==> config.mk <==
export PLATFORM = ihp-sg13g2
export DESIGN_NAME = skew_feeder
export DESIGN_NICKNAME = d
export VERILOG_FILES = /design/src/rtl/feeder_pkg.sv /design/src/rtl/vec_fifo.sv /design/src/rtl/skew_feeder.sv
export SDC_FILE = /design/constraint.sdc
export NUM_CORES = 1
export LEC_CHECK = 0
export BUFFER_PORTS_ARGS = -buffer_cell sg13g2_buf_2
export CAP_MARGIN = 20
export CORE_AREA = 18 18 317 543
export DETAILED_ROUTE_END_ITERATION = 16
export DIE_AREA = 0 0 335 561
export PLACE_DENSITY = 0.56
export RECOVER_POWER = 25
export SETUP_SLACK_MARGIN = 0.3
export SLEW_MARGIN = 20
export SYNTH_ARGS = -nofsm -noshare
export SYNTH_HDL_FRONTEND = slang
export SYNTH_SLANG_ARGS = --single-unit
==> constraint.sdc <==
create_clock -name clk -period 1.2 [get_ports clk]
set_clock_uncertainty 0.2 [all_clocks]
set_input_delay 0 -clock clk [delete_from_list [all_inputs] [get_ports clk]]
set_output_delay 0 -clock clk [all_outputs]
set_load 0.1 [all_outputs]
==> src/rtl/feeder_pkg.sv <==
// Shared definitions for the skew feeder: FSM encoding and default geometry.
package feeder_pkg;

  localparam int unsigned DEF_MAX_WIDTH  = 9;
  localparam int unsigned DEF_DATA_WIDTH = 8;
  localparam int unsigned DEF_FIFO_DEPTH = 4;

  typedef enum logic [1:0] {
    IDLE   = 2'd0,
    STREAM = 2'd1,
    DRAIN  = 2'd2,
    DONE   = 2'd3
  } feeder_state_e;

endpackage

==> src/rtl/vec_fifo.sv <==
// Synchronous vector FIFO with registered occupancy and registered empty/full flags.
module vec_fifo #(
  parameter int unsigned Width = 72,
  parameter int unsigned Depth = 4
) (
  input  logic             clk,
  input  logic             rst,
  input  logic             i_push,
  input  logic [Width-1:0] i_wdata,
  input  logic             i_pop,
  output logic [Width-1:0] o_head_c,
  output logic             o_empty,
  output logic             o_full
);

  localparam int unsigned CntW = $clog2(Depth + 1);
  localparam int unsigned PtrW = (Depth > 1) ? $clog2(Depth) : 1;

  logic [Width-1:0] r_mem [Depth];
  logic [PtrW-1:0]  r_wptr;
  logic [PtrW-1:0]  r_rptr;
  logic [CntW-1:0]  r_count;
  logic [CntW-1:0]  w_count_nxt;
  logic             r_empty;
  logic             r_full;
  logic             w_push;
  logic             w_pop;

  // Full refuses a push even when a pop happens in the same cycle.
  assign w_push   = i_push & ~r_full;
  assign w_pop    = i_pop & ~r_empty;
  assign o_head_c = r_mem[r_rptr];
  assign o_empty  = r_empty;
  assign o_full   = r_full;

  // Next occupancy from this cycle's push/pop.
  always_comb begin
    w_count_nxt = r_count;
    if (w_push && !w_pop) begin
      w_count_nxt = r_count + CntW'(1);
    end else if (!w_push && w_pop) begin
      w_count_nxt = r_count - CntW'(1);
    end
  end

  // Pointers, occupancy and flags.
  always_ff @(posedge clk) begin
    if (rst) begin
      r_wptr  <= '0;
      r_rptr  <= '0;
      r_count <= '0;
      r_empty <= 1'b1;
      r_full  <= 1'b0;
    end else begin
      if (w_push) begin
        r_wptr <= (r_wptr == PtrW'(Depth - 1)) ? '0 : r_wptr + PtrW'(1);
      end
      if (w_pop) begin
        r_rptr <= (r_rptr == PtrW'(Depth - 1)) ? '0 : r_rptr + PtrW'(1);
      end
      r_count <= w_count_nxt;
      r_empty <= (w_count_nxt == '0);
      r_full  <= (w_count_nxt == CntW'(Depth));
    end
  end

  // Storage write; contents need no reset since the flags gate every read.
  always_ff @(posedge clk) begin
    if (w_push) begin
      r_mem[r_wptr] <= i_wdata;
    end
  end

endmodule

==> src/rtl/skew_feeder.sv <==
// Buffers routed vectors and feeds them diagonally skewed (lane i delayed i cycles) into an array.
module skew_feeder
  import feeder_pkg::*;
#(
  parameter int unsigned MaxWidth  = DEF_MAX_WIDTH,
  parameter int unsigned DataWidth = DEF_DATA_WIDTH,
  parameter int unsigned FifoDepth = DEF_FIFO_DEPTH
) (
  input  logic                          clk,
  input  logic                          rst,
  input  logic                          vecValid,
  input  logic [MaxWidth*DataWidth-1:0] vecIn,
  input  logic                          lastIn,
  input  logic                          stall,
  output logic                          vecReady,
  output logic [MaxWidth-1:0]           laneValid,
  output logic [MaxWidth*DataWidth-1:0] laneData,
  output logic                          overflow,
  output logic                          done
);

  localparam int unsigned VecW   = MaxWidth * DataWidth;
  localparam int unsigned DrainW = $clog2(MaxWidth + 1);

  feeder_state_e         r_state;
  feeder_state_e         w_state_nxt;
  logic                  w_done_nxt;
  logic                  w_full;
  logic                  w_empty;
  logic [VecW-1:0]       w_head;
  logic                  w_accept;
  logic                  w_issue;
  logic                  w_to_drain;
  logic                  r_last_seen;
  logic [DrainW-1:0]     r_drain_cnt;
  logic                  r_overflow;
  logic                  r_done;

  assign vecReady   = ~w_full;
  assign w_accept   = vecValid & ~w_full;
  assign w_issue    = (r_state == STREAM) & ~w_empty & ~stall;
  assign w_to_drain = (r_state == STREAM) & (w_state_nxt == DRAIN);
  assign overflow   = r_overflow;
  assign done       = r_done;

  vec_fifo #(
    .Width (VecW),
    .Depth (FifoDepth)
  ) u_fifo (
    .clk      (clk),
    .rst      (rst),
    .i_push   (w_accept),
    .i_wdata  (vecIn),
    .i_pop    (w_issue),
    .o_head_c (w_head),
    .o_empty  (w_empty),
    .o_full   (w_full)
  );

  // State register.
  always_ff @(posedge clk) begin
    if (rst) begin
      r_state <= IDLE;
    end else begin
      r_state <= w_state_nxt;
    end
  end

  // Next-state decode; IDLE also restarts on vectors parked during DRAIN/DONE.
  always_comb begin
    w_state_nxt = r_state;
    w_done_nxt  = 1'b0;
    unique case (r_state)
      IDLE:    if (w_accept || !w_empty) w_state_nxt = STREAM;
      STREAM:  if (r_last_seen && w_empty) w_state_nxt = DRAIN;
      DRAIN:   if (!stall && (r_drain_cnt == DrainW'(MaxWidth - 1))) w_state_nxt = DONE;
      DONE:    w_state_nxt = IDLE;
      default: w_state_nxt = IDLE;
    endcase
    w_done_nxt = (w_state_nxt == DONE);
  end

  // End-of-stream latch; a last flag riding on a new vector survives the drain hand-off.
  always_ff @(posedge clk) begin
    if (rst) begin
      r_last_seen <= 1'b0;
    end else if (w_accept && lastIn) begin
      r_last_seen <= 1'b1;
    end else if (w_to_drain) begin
      r_last_seen <= 1'b0;
    end else if ((r_state == STREAM) && !vecValid && lastIn) begin
      r_last_seen <= 1'b1;
    end
  end

  // Counts unstalled DRAIN cycles so the last diagonal leaves the array.
  always_ff @(posedge clk) begin
    if (rst || (r_state != DRAIN)) begin
      r_drain_cnt <= '0;
    end else if (!stall) begin
      r_drain_cnt <= r_drain_cnt + DrainW'(1);
    end
  end

  // Sticky overflow and one-cycle done pulse.
  always_ff @(posedge clk) begin
    if (rst) begin
      r_overflow <= 1'b0;
      r_done     <= 1'b0;
    end else begin
      r_overflow <= r_overflow | (vecValid & w_full);
      r_done     <= w_done_nxt;
    end
  end

  // Per-lane shift register: stage 0 takes the issued byte, lane l exits at stage l.
  for (genvar l = 0; l < MaxWidth; l++) begin : g_lane
    logic [DataWidth-1:0] r_dat [0:l];
    logic [l:0]           r_vld;

    // Advance the lane's skew chain unless the array holds.
    always_ff @(posedge clk) begin
      if (rst) begin
        r_vld <= '0;
        for (int s = 0; s <= l; s++) begin
          r_dat[s] <= '0;
        end
      end else if (!stall) begin
        r_vld[0] <= w_issue;
        r_dat[0] <= w_issue ? w_head[l*DataWidth +: DataWidth] : '0;
        for (int s = 1; s <= l; s++) begin
          r_vld[s] <= r_vld[s-1];
          r_dat[s] <= r_dat[s-1];
        end
      end
    end

    assign laneValid[l]                        = r_vld[l];
    assign laneData[l*DataWidth +: DataWidth]  = r_dat[l];
  end

endmodule

==> summary.txt, run 1 <==
Floorplanning
  – Cell Rows: 138
  – Die W: 335 um
  – Die span in y: 561 um
  – Die area: 187900 um^2
  – Core ar.: 155700 um^2
  – Tap Cells: 0
  – Initial Util: 34.85%
  – Ports: 161

Cells and area
  – Layout area overhead: 39.75%
  – Final Instance Area: 75860 um^2
  – Ant. Diodes: 0
  – # nets final: 3887
  – Filler Cell Count: 8609
  – Final core occ: 48.71%
  – Final Non-Filler Cells: 3820
  – Share of layout cells above drive strength 1: 15.45%

Global route
  – Total global routing overflow: 0
  – Global-route wire length before repair: 138700 um
  – Vias in the first global route: 20690
  – Initial antenna violation count: 0
  – Tot GR Track Use: 6.232%
  – Largest net degree at the start of global routing: 17

Clock tree
  – Worst-path clk slew: 0.02 ns
  – CTS tree: built
  – H-Tree Depth: 4
  – Clock insertion delay at the later pin of the skew report: 0.35 ns
  – Root Buffer: buf_16
  – TritonCTS Sinks: 677
  – CTS buffer count: 102
  – Max clock buf depth: 3

STA
  – Hold Worst Slack: -0.2864 ns
  – Final Slew Violations: 0
  – Final Hold Fails: 21
  – Setup TNS: -6.397 ns
  – Worst-margin pin slew: 0.1879 ns
  – RSZ-0062 raised after global routing: yes
  – Final period util: 111.2%
  – Worst Slack Setup Final: -0.1349 ns
  – Worst slew margin: 92.51%
  – Setup Viol. Count Final: 210
  – Max-fanout violation count: 1
  – Fmax: 749.1 MHz
  – Fin crit period: 1.335 ns

Critical path
  – Crit path DAT: 1.36 ns
  – Largest stage delay, worst path: 0.45 ns
  – Critical path required time: 1.23 ns
  – Startpoint types: primary input
  – Cell chain of the critical path: buf_2 -> buf_8 -> buf_8 -> dlygate4sd3_1 -> buf_2 -> dlygate4sd3_1 -> a21oi_1
  – Critical path buffers and inverters: 6
  – Worst Setup End Kind: flop
  – Slowest-stage cell, CP: dlygate4sd3_1
  – Crit Path Class: in2reg
  – Delay-heaviest family, CP: buffers and inverters
  – Maximum fanout along the worst path: 8

Drt
  – TritonRoute pass-1 iters: 4
  – Wire length per cell: 23.91 um
  – Routed wire length: 91330 um
  – Vias per std cell: 4.971
  – Via count: 18990
  – Drt drc: 0
  – DR iter-0 viols: 574
  – Antenna Nets Post-Route: 0

Place
  – Placer congestion estimate: 0.4813
  – Detailed Place HPWL: 65120 um
  – Placed cells: 3397
  – I/O Buffers: 160
  – Placed cell area: 61800 um^2

Outcome
  – Failing checks: hold timing, fanout limit, setup timing
  – Outcome: complete, but fails checks

Synthesis
  – Mapped Cells: 2452
  – Simple-gate share of the synthesized area: 10.89%
  – Syn Area/Cell: 22.14 um^2
  – Yosys cell types: 36
  – Area contributors post-synth: dfrbpq_1, mux2_1, mux4_1, a21oi_1, nand2_1
  – Mux contribution to synthesized area: 14.81%
  – Post-synth top area share: 61.10%
  – Register area share after synthesis: 61.10%
  – Largest family of logic cells by synthesized area: multiplexers
  – Top FF cell, synth: dfrbpq_1
  – Post-synthesis compound-gate area fraction: 6.431%
  – Top cell type by total area after synthesis: dfrbpq_1
  – Post-Syn Area: 54280 um^2
  – Synth warnings: 1
  – Xor-xnor portion of the synthesized cell area: 0.1872%
  – Yosys reg bits: 677

Hold path
  – HP Class: in2reg

Power and ir drop
  – Pwr/cell area: 829.9 nW/um^2
  – P_leak: 5655 nW
  – Maximum vdd drop: 33.40 mV

Run
  – Max-cap violation count: 0
==> area by class of cell <==
class | instances | area, um^2 | area share (%)
Multi-Input combinational cell | 1476 | 17600 | 23.20
Tie cell | 677 | 4913 | 6.477
Clock buffer | 114 | 5149 | 6.788
Timing Repair Buffer | 799 | 14400 | 18.99
Inverter | 77 | 466.3 | 0.6147
Sequential cell | 677 | 33330 | 43.93
==> worst min-delay path: cells and delay by family <==
family	cells	cell delay, ns
buffers and inverters	1	0.10
AO/OA/AOI/OAI	1	0.09
AND/OR/NAND/NOR	1	0.03
==> what timing repair did <==
action	4_1_cts	5_1_grt
setup endpoints to repair	470	727
hold buffers	170	40
gates resized for setup	315	169
pin swaps	52	24
endpoints found under the hold margin	516	190
setup buffers	53	51
==> state kept, by name (all words and copies together) (netlist names), named ones only <==
| name | flops |
|---|---|
| g_lane.r_dat | 360 |
| r_last_seen | 1 |
| overflow | 1 |
| u_fifo.o_empty | 1 |
| r_drain_cnt | 4 |
| u_fifo.r_rptr | 2 |
| g_lane.r_vld | 9 |
| r_state | 2 |
| u_fifo.r_mem | 288 |
| u_fifo.r_count | 3 |
| u_fifo.r_wptr | 2 |
| done | 1 |
| u_fifo.o_full | 1 |
==> synthesized netlist by cell type (all sizes together), types with 2 or more instances <==
| library cell | number |
|---|---|
| o21ai | 77 |
| xnor2 | 4 |
| mux4 | 72 |
| mux2 | 292 |
| and2 | 2 |
| or2 | 3 |
| a21oi | 300 |
| nand4 | 2 |
| nand3 | 3 |
| buf | 221 |
| nor2b | 6 |
| nand3b | 2 |
| nand2b | 301 |
| nand2 | 375 |
| inv | 77 |
| xor2 | 3 |
| nor3 | 4 |
| a22oi | 4 |
| dfrbpq | 677 |
| nor2 | 21 |
==> cells by family after synthesis <==
family                    count (synthesis)
muxes                                   364
other                                     1
xor gates and xnor gates                  7
buffers and inverters                   298
AOI/OAI and AO/OA                       383
DFF                                     677
and+or+nand+nor                         722
==> path summary, 6_finish.rpt <==
kind,start,end,slack (ns),cells past startpoint
max,rst,g_lane[7].r_dat[0][49]$_SDFFCE_PP0P_,-0.13,7
max reg2reg,u_fifo.o_full$_SDFF_PP0_,u_fifo.r_mem[2][67]$_DFFE_PP_,-0.05,6
min reg2reg,g_lane[5].r_dat[0][4]$_SDFFCE_PN0P_,g_lane[5].r_dat[0][4]$_SDFFCE_PN0P_,0.08,2
min,vecValid,overflow$_SDFF_PP0_,-0.29,3
==> per-stage QoR <==
stage                     power [mW]  hold WS, ns  setup slack (ns)
after floorplan                40.28     -0.08568           0.03916
after global placement         41.64      0.02032           -0.1004
after detailed placement       41.73      0.01751           -0.2072
after CTS                      63.16      -0.3866          -0.08975
after global routing           64.94      -0.3500          -0.09994
final                          62.96      -0.2864           -0.1349
==> layer usage <==
| layer | global-route usage, % | vias up | routed length [um] |
|---|---|---|---|
| Metal5 | 0 | - | 0 |
| Metal2 | 15.23 | 8030 | 51220 |
| Metal1 | - | 10910 | - |
| Metal4 | 0 | 0 | 224 |
| Metal3 | 10.17 | 46 | 39880 |
==> power breakdown <==
part           internal, mW  total [mW]  switching [mW]
clock network          13.7        20.6            6.87
logic                  3.83        5.73            1.90
registers              35.4        36.6            1.28
total                  52.9        63.0            10.0
==> cell usage in the layout, fill, tap and decap left out, types with 2 or more instances in the layout <==
master	count
or2_2	2
nand3b_1	2
buf_16	250
nand2_1	373
buf_2	113
mux4_1	72
dfrbpq_1	588
a21oi_1	300
nor2_1	12
nand2b_1	297
a22oi_1	4
xnor2_1	4
and2_1	2
dfrbpq_2	89
buf_4	10
o21ai_1	77
nor2_2	9
nand3_1	3
xor2_1	3
inv_2	26
buf_8	78
dlygate4sd2_1	5
nor2b_2	3
tiehi	677
nor3_2	3
dlygate4sd3_1	200
nand2_2	2
nand4_1	2
inv_1	51
mux2_1	292
nand2b_2	4
buf_1	257
nor2b_1	3
(Power assumes the default switching activity.)
==> run 2, diff against run 1 <==
GPL_TIMING_DRIVEN = 0   (was default)
==> run 2 against run 1 <==
Net effect:
- the run still ends with hold timing, fanout limit, setup timing unresolved
- critical path type is now reg2reg
- non-clock buffer count grew 21
- clock power is essentially flat
- sequential share of layout area shrank 0.73 points
- maximum frequency shrank 8.4%
- worst hold slack gained 0.12 ns
- count of clock-buffer cells in the layout is the same
- routed wire length grew 18%
- final cell count grew 0.55%
- highest routed layer unchanged
- critical path depth grew 4
- final area grew 1.6%
- largest cell class unchanged
- global-route usage grew 1.2 points
==> summary.txt, run 2 (synthesis results as in run 1) <==
Global route
  – Global-route wire length before repair: 159000 um (+15%)
  – Initial antenna violation count: 1 (+1)
  – Total global routing overflow: 0 (unchanged)
  – Vias in the first global route: 21280 (+2.8%)
  – Largest net degree at the start of global routing: 17 (unchanged)
  – Tot GR Track Use: 7.415% (+1.2 points)

Place
  – Placed cell area: 62210 um^2 (+0.67%)
  – I/O Buffers: 158 (-1.3%)
  – Detailed Place HPWL: 80850 um (+24%)
  – Placer congestion estimate: 0.4775 (-0.79%)
  – Post-Place Worst Slack: -1.057 ns (-0.8494 ns)

Floorplanning
  – Die area: 187900 um^2 (unchanged)
  – Die span in y: 561 um (unchanged)
  – Ports: 161 (unchanged)
  – Initial Util: 34.85% (unchanged)
  – Cell Rows: 138 (unchanged)
  – Die W: 335 um (unchanged)
  – Tap Cells: 0 (unchanged)
  – Core ar.: 155700 um^2 (unchanged)

Cells and area
  – Top Registers: g_lane.r_dat (360), u_fifo.r_mem (288), g_lane.r_vld (9)
  – Share of layout cells above drive strength 1: 17.39% (+1.9 points)
  – # nets final: 3908 (+0.54%)
  – Most flop-heavy register: g_lane.r_dat
  – Area occupied by multi-input gates: 17580 um^2 (-0.12%)
  – Ant. Diodes: 0 (unchanged)
  – Max reg flops: 360 (unchanged)
  – Commonest non-fill, non-tap cell in the layout: tiehi
  – Most frequent cells in the layout: tiehi, dfrbpq_1, nand2_1
  – Filler Cell Count: 8583 (-0.30%)
  – Final core occ: 49.50% (+0.79 points)
  – Layout area overhead: 42.02%
  – Final Instance Area: 77090 um^2 (+1.6%)
  – Area occupied by registers: 33310 um^2 (about the same)

Critical path
  – Crit path DAT: 1.48 ns (+0.12 ns)
  – Critical Path Start: r_state[1]$_SDFF_PP0_
  – Worst R2R Start: r_state[1]$_SDFF_PP0_
  – Critical path required time: 1.22 ns (about the same)
  – Reg-to-reg setup timing slack: -0.26 ns (-0.21 ns)
  – Crit Path Class: reg2reg
  – Largest stage delay, worst path: 0.19 ns (-0.26 ns)
  – R2R Path End: g_lane[4].r_dat[0][7]$_SDFFCE_PN0P_
  – Worst path depth: 11 (+4)
  – Cell chain of the critical path: buf_16 -> nand2b_2 -> nor2_2 -> nand2b_2 -> buf_16 -> buf_1 -> buf_8 -> buf_8 -> buf_8 -> buf_16 -> o21ai_1
  – Maximum fanout along the worst path: 4 (-4)
  – Worst Setup EP: g_lane[4].r_dat[0][7]$_SDFFCE_PN0P_
  – Slowest-stage cell, CP: dfrbpq_2
  – FF-to-FF path depth: 11 (+5)
  – Critical path buffers and inverters: 7 (+1)
  – Worst Setup End Kind: flop
  – Delay-heaviest family, CP: buffers and inverters
  – Startpoint types: flop

Drt
  – Via count: 19890 (+4.7%)
  – DR iter-0 viols: 710 (+24%)
  – Wire length per cell: 28.14 um (+18%)
  – Vias per std cell: 5.178 (+4.2%)
  – TritonRoute pass-1 iters: 4 (unchanged)
  – Routed wire length: 108100 um (+18%)
  – Drt drc: 0 (unchanged)
  – Antenna Nets Post-Route: 0 (unchanged)

Outcome
  – Outcome: complete, but fails checks
  – Failing checks: hold timing, fanout limit, setup timing

Clock tree
  – Root Buffer: buf_16
  – Clock insertion delay at the later pin of the skew report: 0.35 ns (about the same)
  – Max clock buf depth: 3 (unchanged)
  – CTS tree: built
  – CTS buffer count: 102 (unchanged)
  – TritonCTS Sinks: 677 (unchanged)
  – Worst-path clk slew: 0.03 ns (about the same)
  – H-Tree Depth: 4 (unchanged)

STA
  – Fmax: 686.3 MHz (-8.4%)
  – Final Slew Violations: 0 (unchanged)
  – Max-fanout violation count: 2 (+1)
  – Worst slew margin: 87.78% (-4.7 points)
  – Final period util: 121.4% (+10 points)
  – Fin crit period: 1.457 ns (+0.1222 ns)
  – Setup Viol. Count Final: 568 (+170%)
  – Worst-margin pin slew: 0.3063 ns (+0.1184 ns)
  – RSZ-0062 raised after global routing: yes
  – Worst Slack Setup Final: -0.2571 ns (-0.1222 ns)
  – Hold Worst Slack: -0.1664 ns (+0.1199 ns)
  – Final Hold Fails: 10 (-52%)

Power and ir drop
  – Pwr/cell area: 820.8 nW/um^2 (-1.1%)
  – P_leak: 5609 nW (-0.80%)
  – Maximum vdd drop: 17.56 mV (-47%)

Hold path
  – HP Class: in2reg

Run
  – Max-cap violation count: 0 (unchanged)
[run 2: changes by cell type in the layout (fill, tap and decap cells not counted), moves of 8 or more]
cell / delta
buf_1: -46
buf_16: +34
dfrbpq_1: +12
buf_4: +8
inv_1: +24
buf_2: +68
dfrbpq_2: -12
inv_2: -24
dlygate4sd3_1: -50
buf_8: +10
[run 2: worst reg2reg max path, stage delays in order (launching register included)]
cell      delay (ns)
dfrbpq_2        0.19
buf_16          0.07
nand2b_2        0.12
nor2_2          0.12
nand2b_2        0.10
buf_16          0.09
buf_1           0.08
buf_8           0.08
buf_8           0.07
buf_8           0.07
buf_16          0.07
o21ai_1         0.08
[run 2: cell type report]
type | instances | share of cell area (%)
Sequential cell | 677 | 43.20
Inverter | 77 | 0.5484
Timing Repair Buffer | 599 | 15.16
Buffer | 221 | 5.235
Multi-Input combinational cell | 1476 | 22.80
Tie cell | 677 | 6.374
Clock buffer | 114 | 6.680
[run 2: worst min path at each step]
stage | startpoint | slack (ns) | cells after the start | end
after floorplan | lastIn | -0.09 | 2 | r_last_seen$_SDFFE_PP0P_
after global placement | lastIn | 0.01 | 3 | r_last_seen$_SDFFE_PP0P_
after detailed placement | lastIn | 0.007 | 3 | r_last_seen$_SDFFE_PP0P_
after CTS | stall | -0.25 | 5 | flop
after global routing | stall | -0.22 | 5 | flop
final | stall | -0.17 | 5 | flop
[run 2: per-stage QoR]
| step | instances | hold WS (ns) | TNS, ns | power, mW |
|---|---|---|---|---|
| after floorplan | 3128 | -0.08568 | 0 | 40.28 |
| after global placement | 3286 | 0.01312 | -29.51 | 41.54 |
| after detailed placement | 3448 | 0.007052 | -390.45 | 41.85 |
| after CTS | 3764 | -0.2526 | -57.49 | 63.39 |
| after global routing | 3841 | -0.2181 | -91.76 | 65.17 |
| final | 3841 | -0.1664 | -66.07 | 63.28 |
[run 2: power by group]
part	internal, mW	switching, mW
sequential	35.4	1.22
combinational	3.97	2.07
clock	13.7	6.94
total	53.0	10.2
[run 2: metal layers]
| layer | track usage [%] | share of wire, % | up-vias | wire length [um] |
|---|---|---|---|---|
| Metal1 | - | - | 10950 | - |
| Metal2 | 19.51 | 59 | 8786 | 63350 |
| Metal3 | 10.97 | 40 | 149 | 43590 |
| Metal4 | 0.02245 | 1.1 | 0 | 1153 |
| Metal5 | 0 | 0 | - | 0 |
[run 2: timing repair]
item | in CTS | in global routing
setup buffers | 52 | 75
hold endpoints to repair | 345 | 33
pin swaps | 14 | 17
gates resized for setup | 359 | 304
hold buffers | 150 | 3
endpoints found under the setup margin | 722 | 632
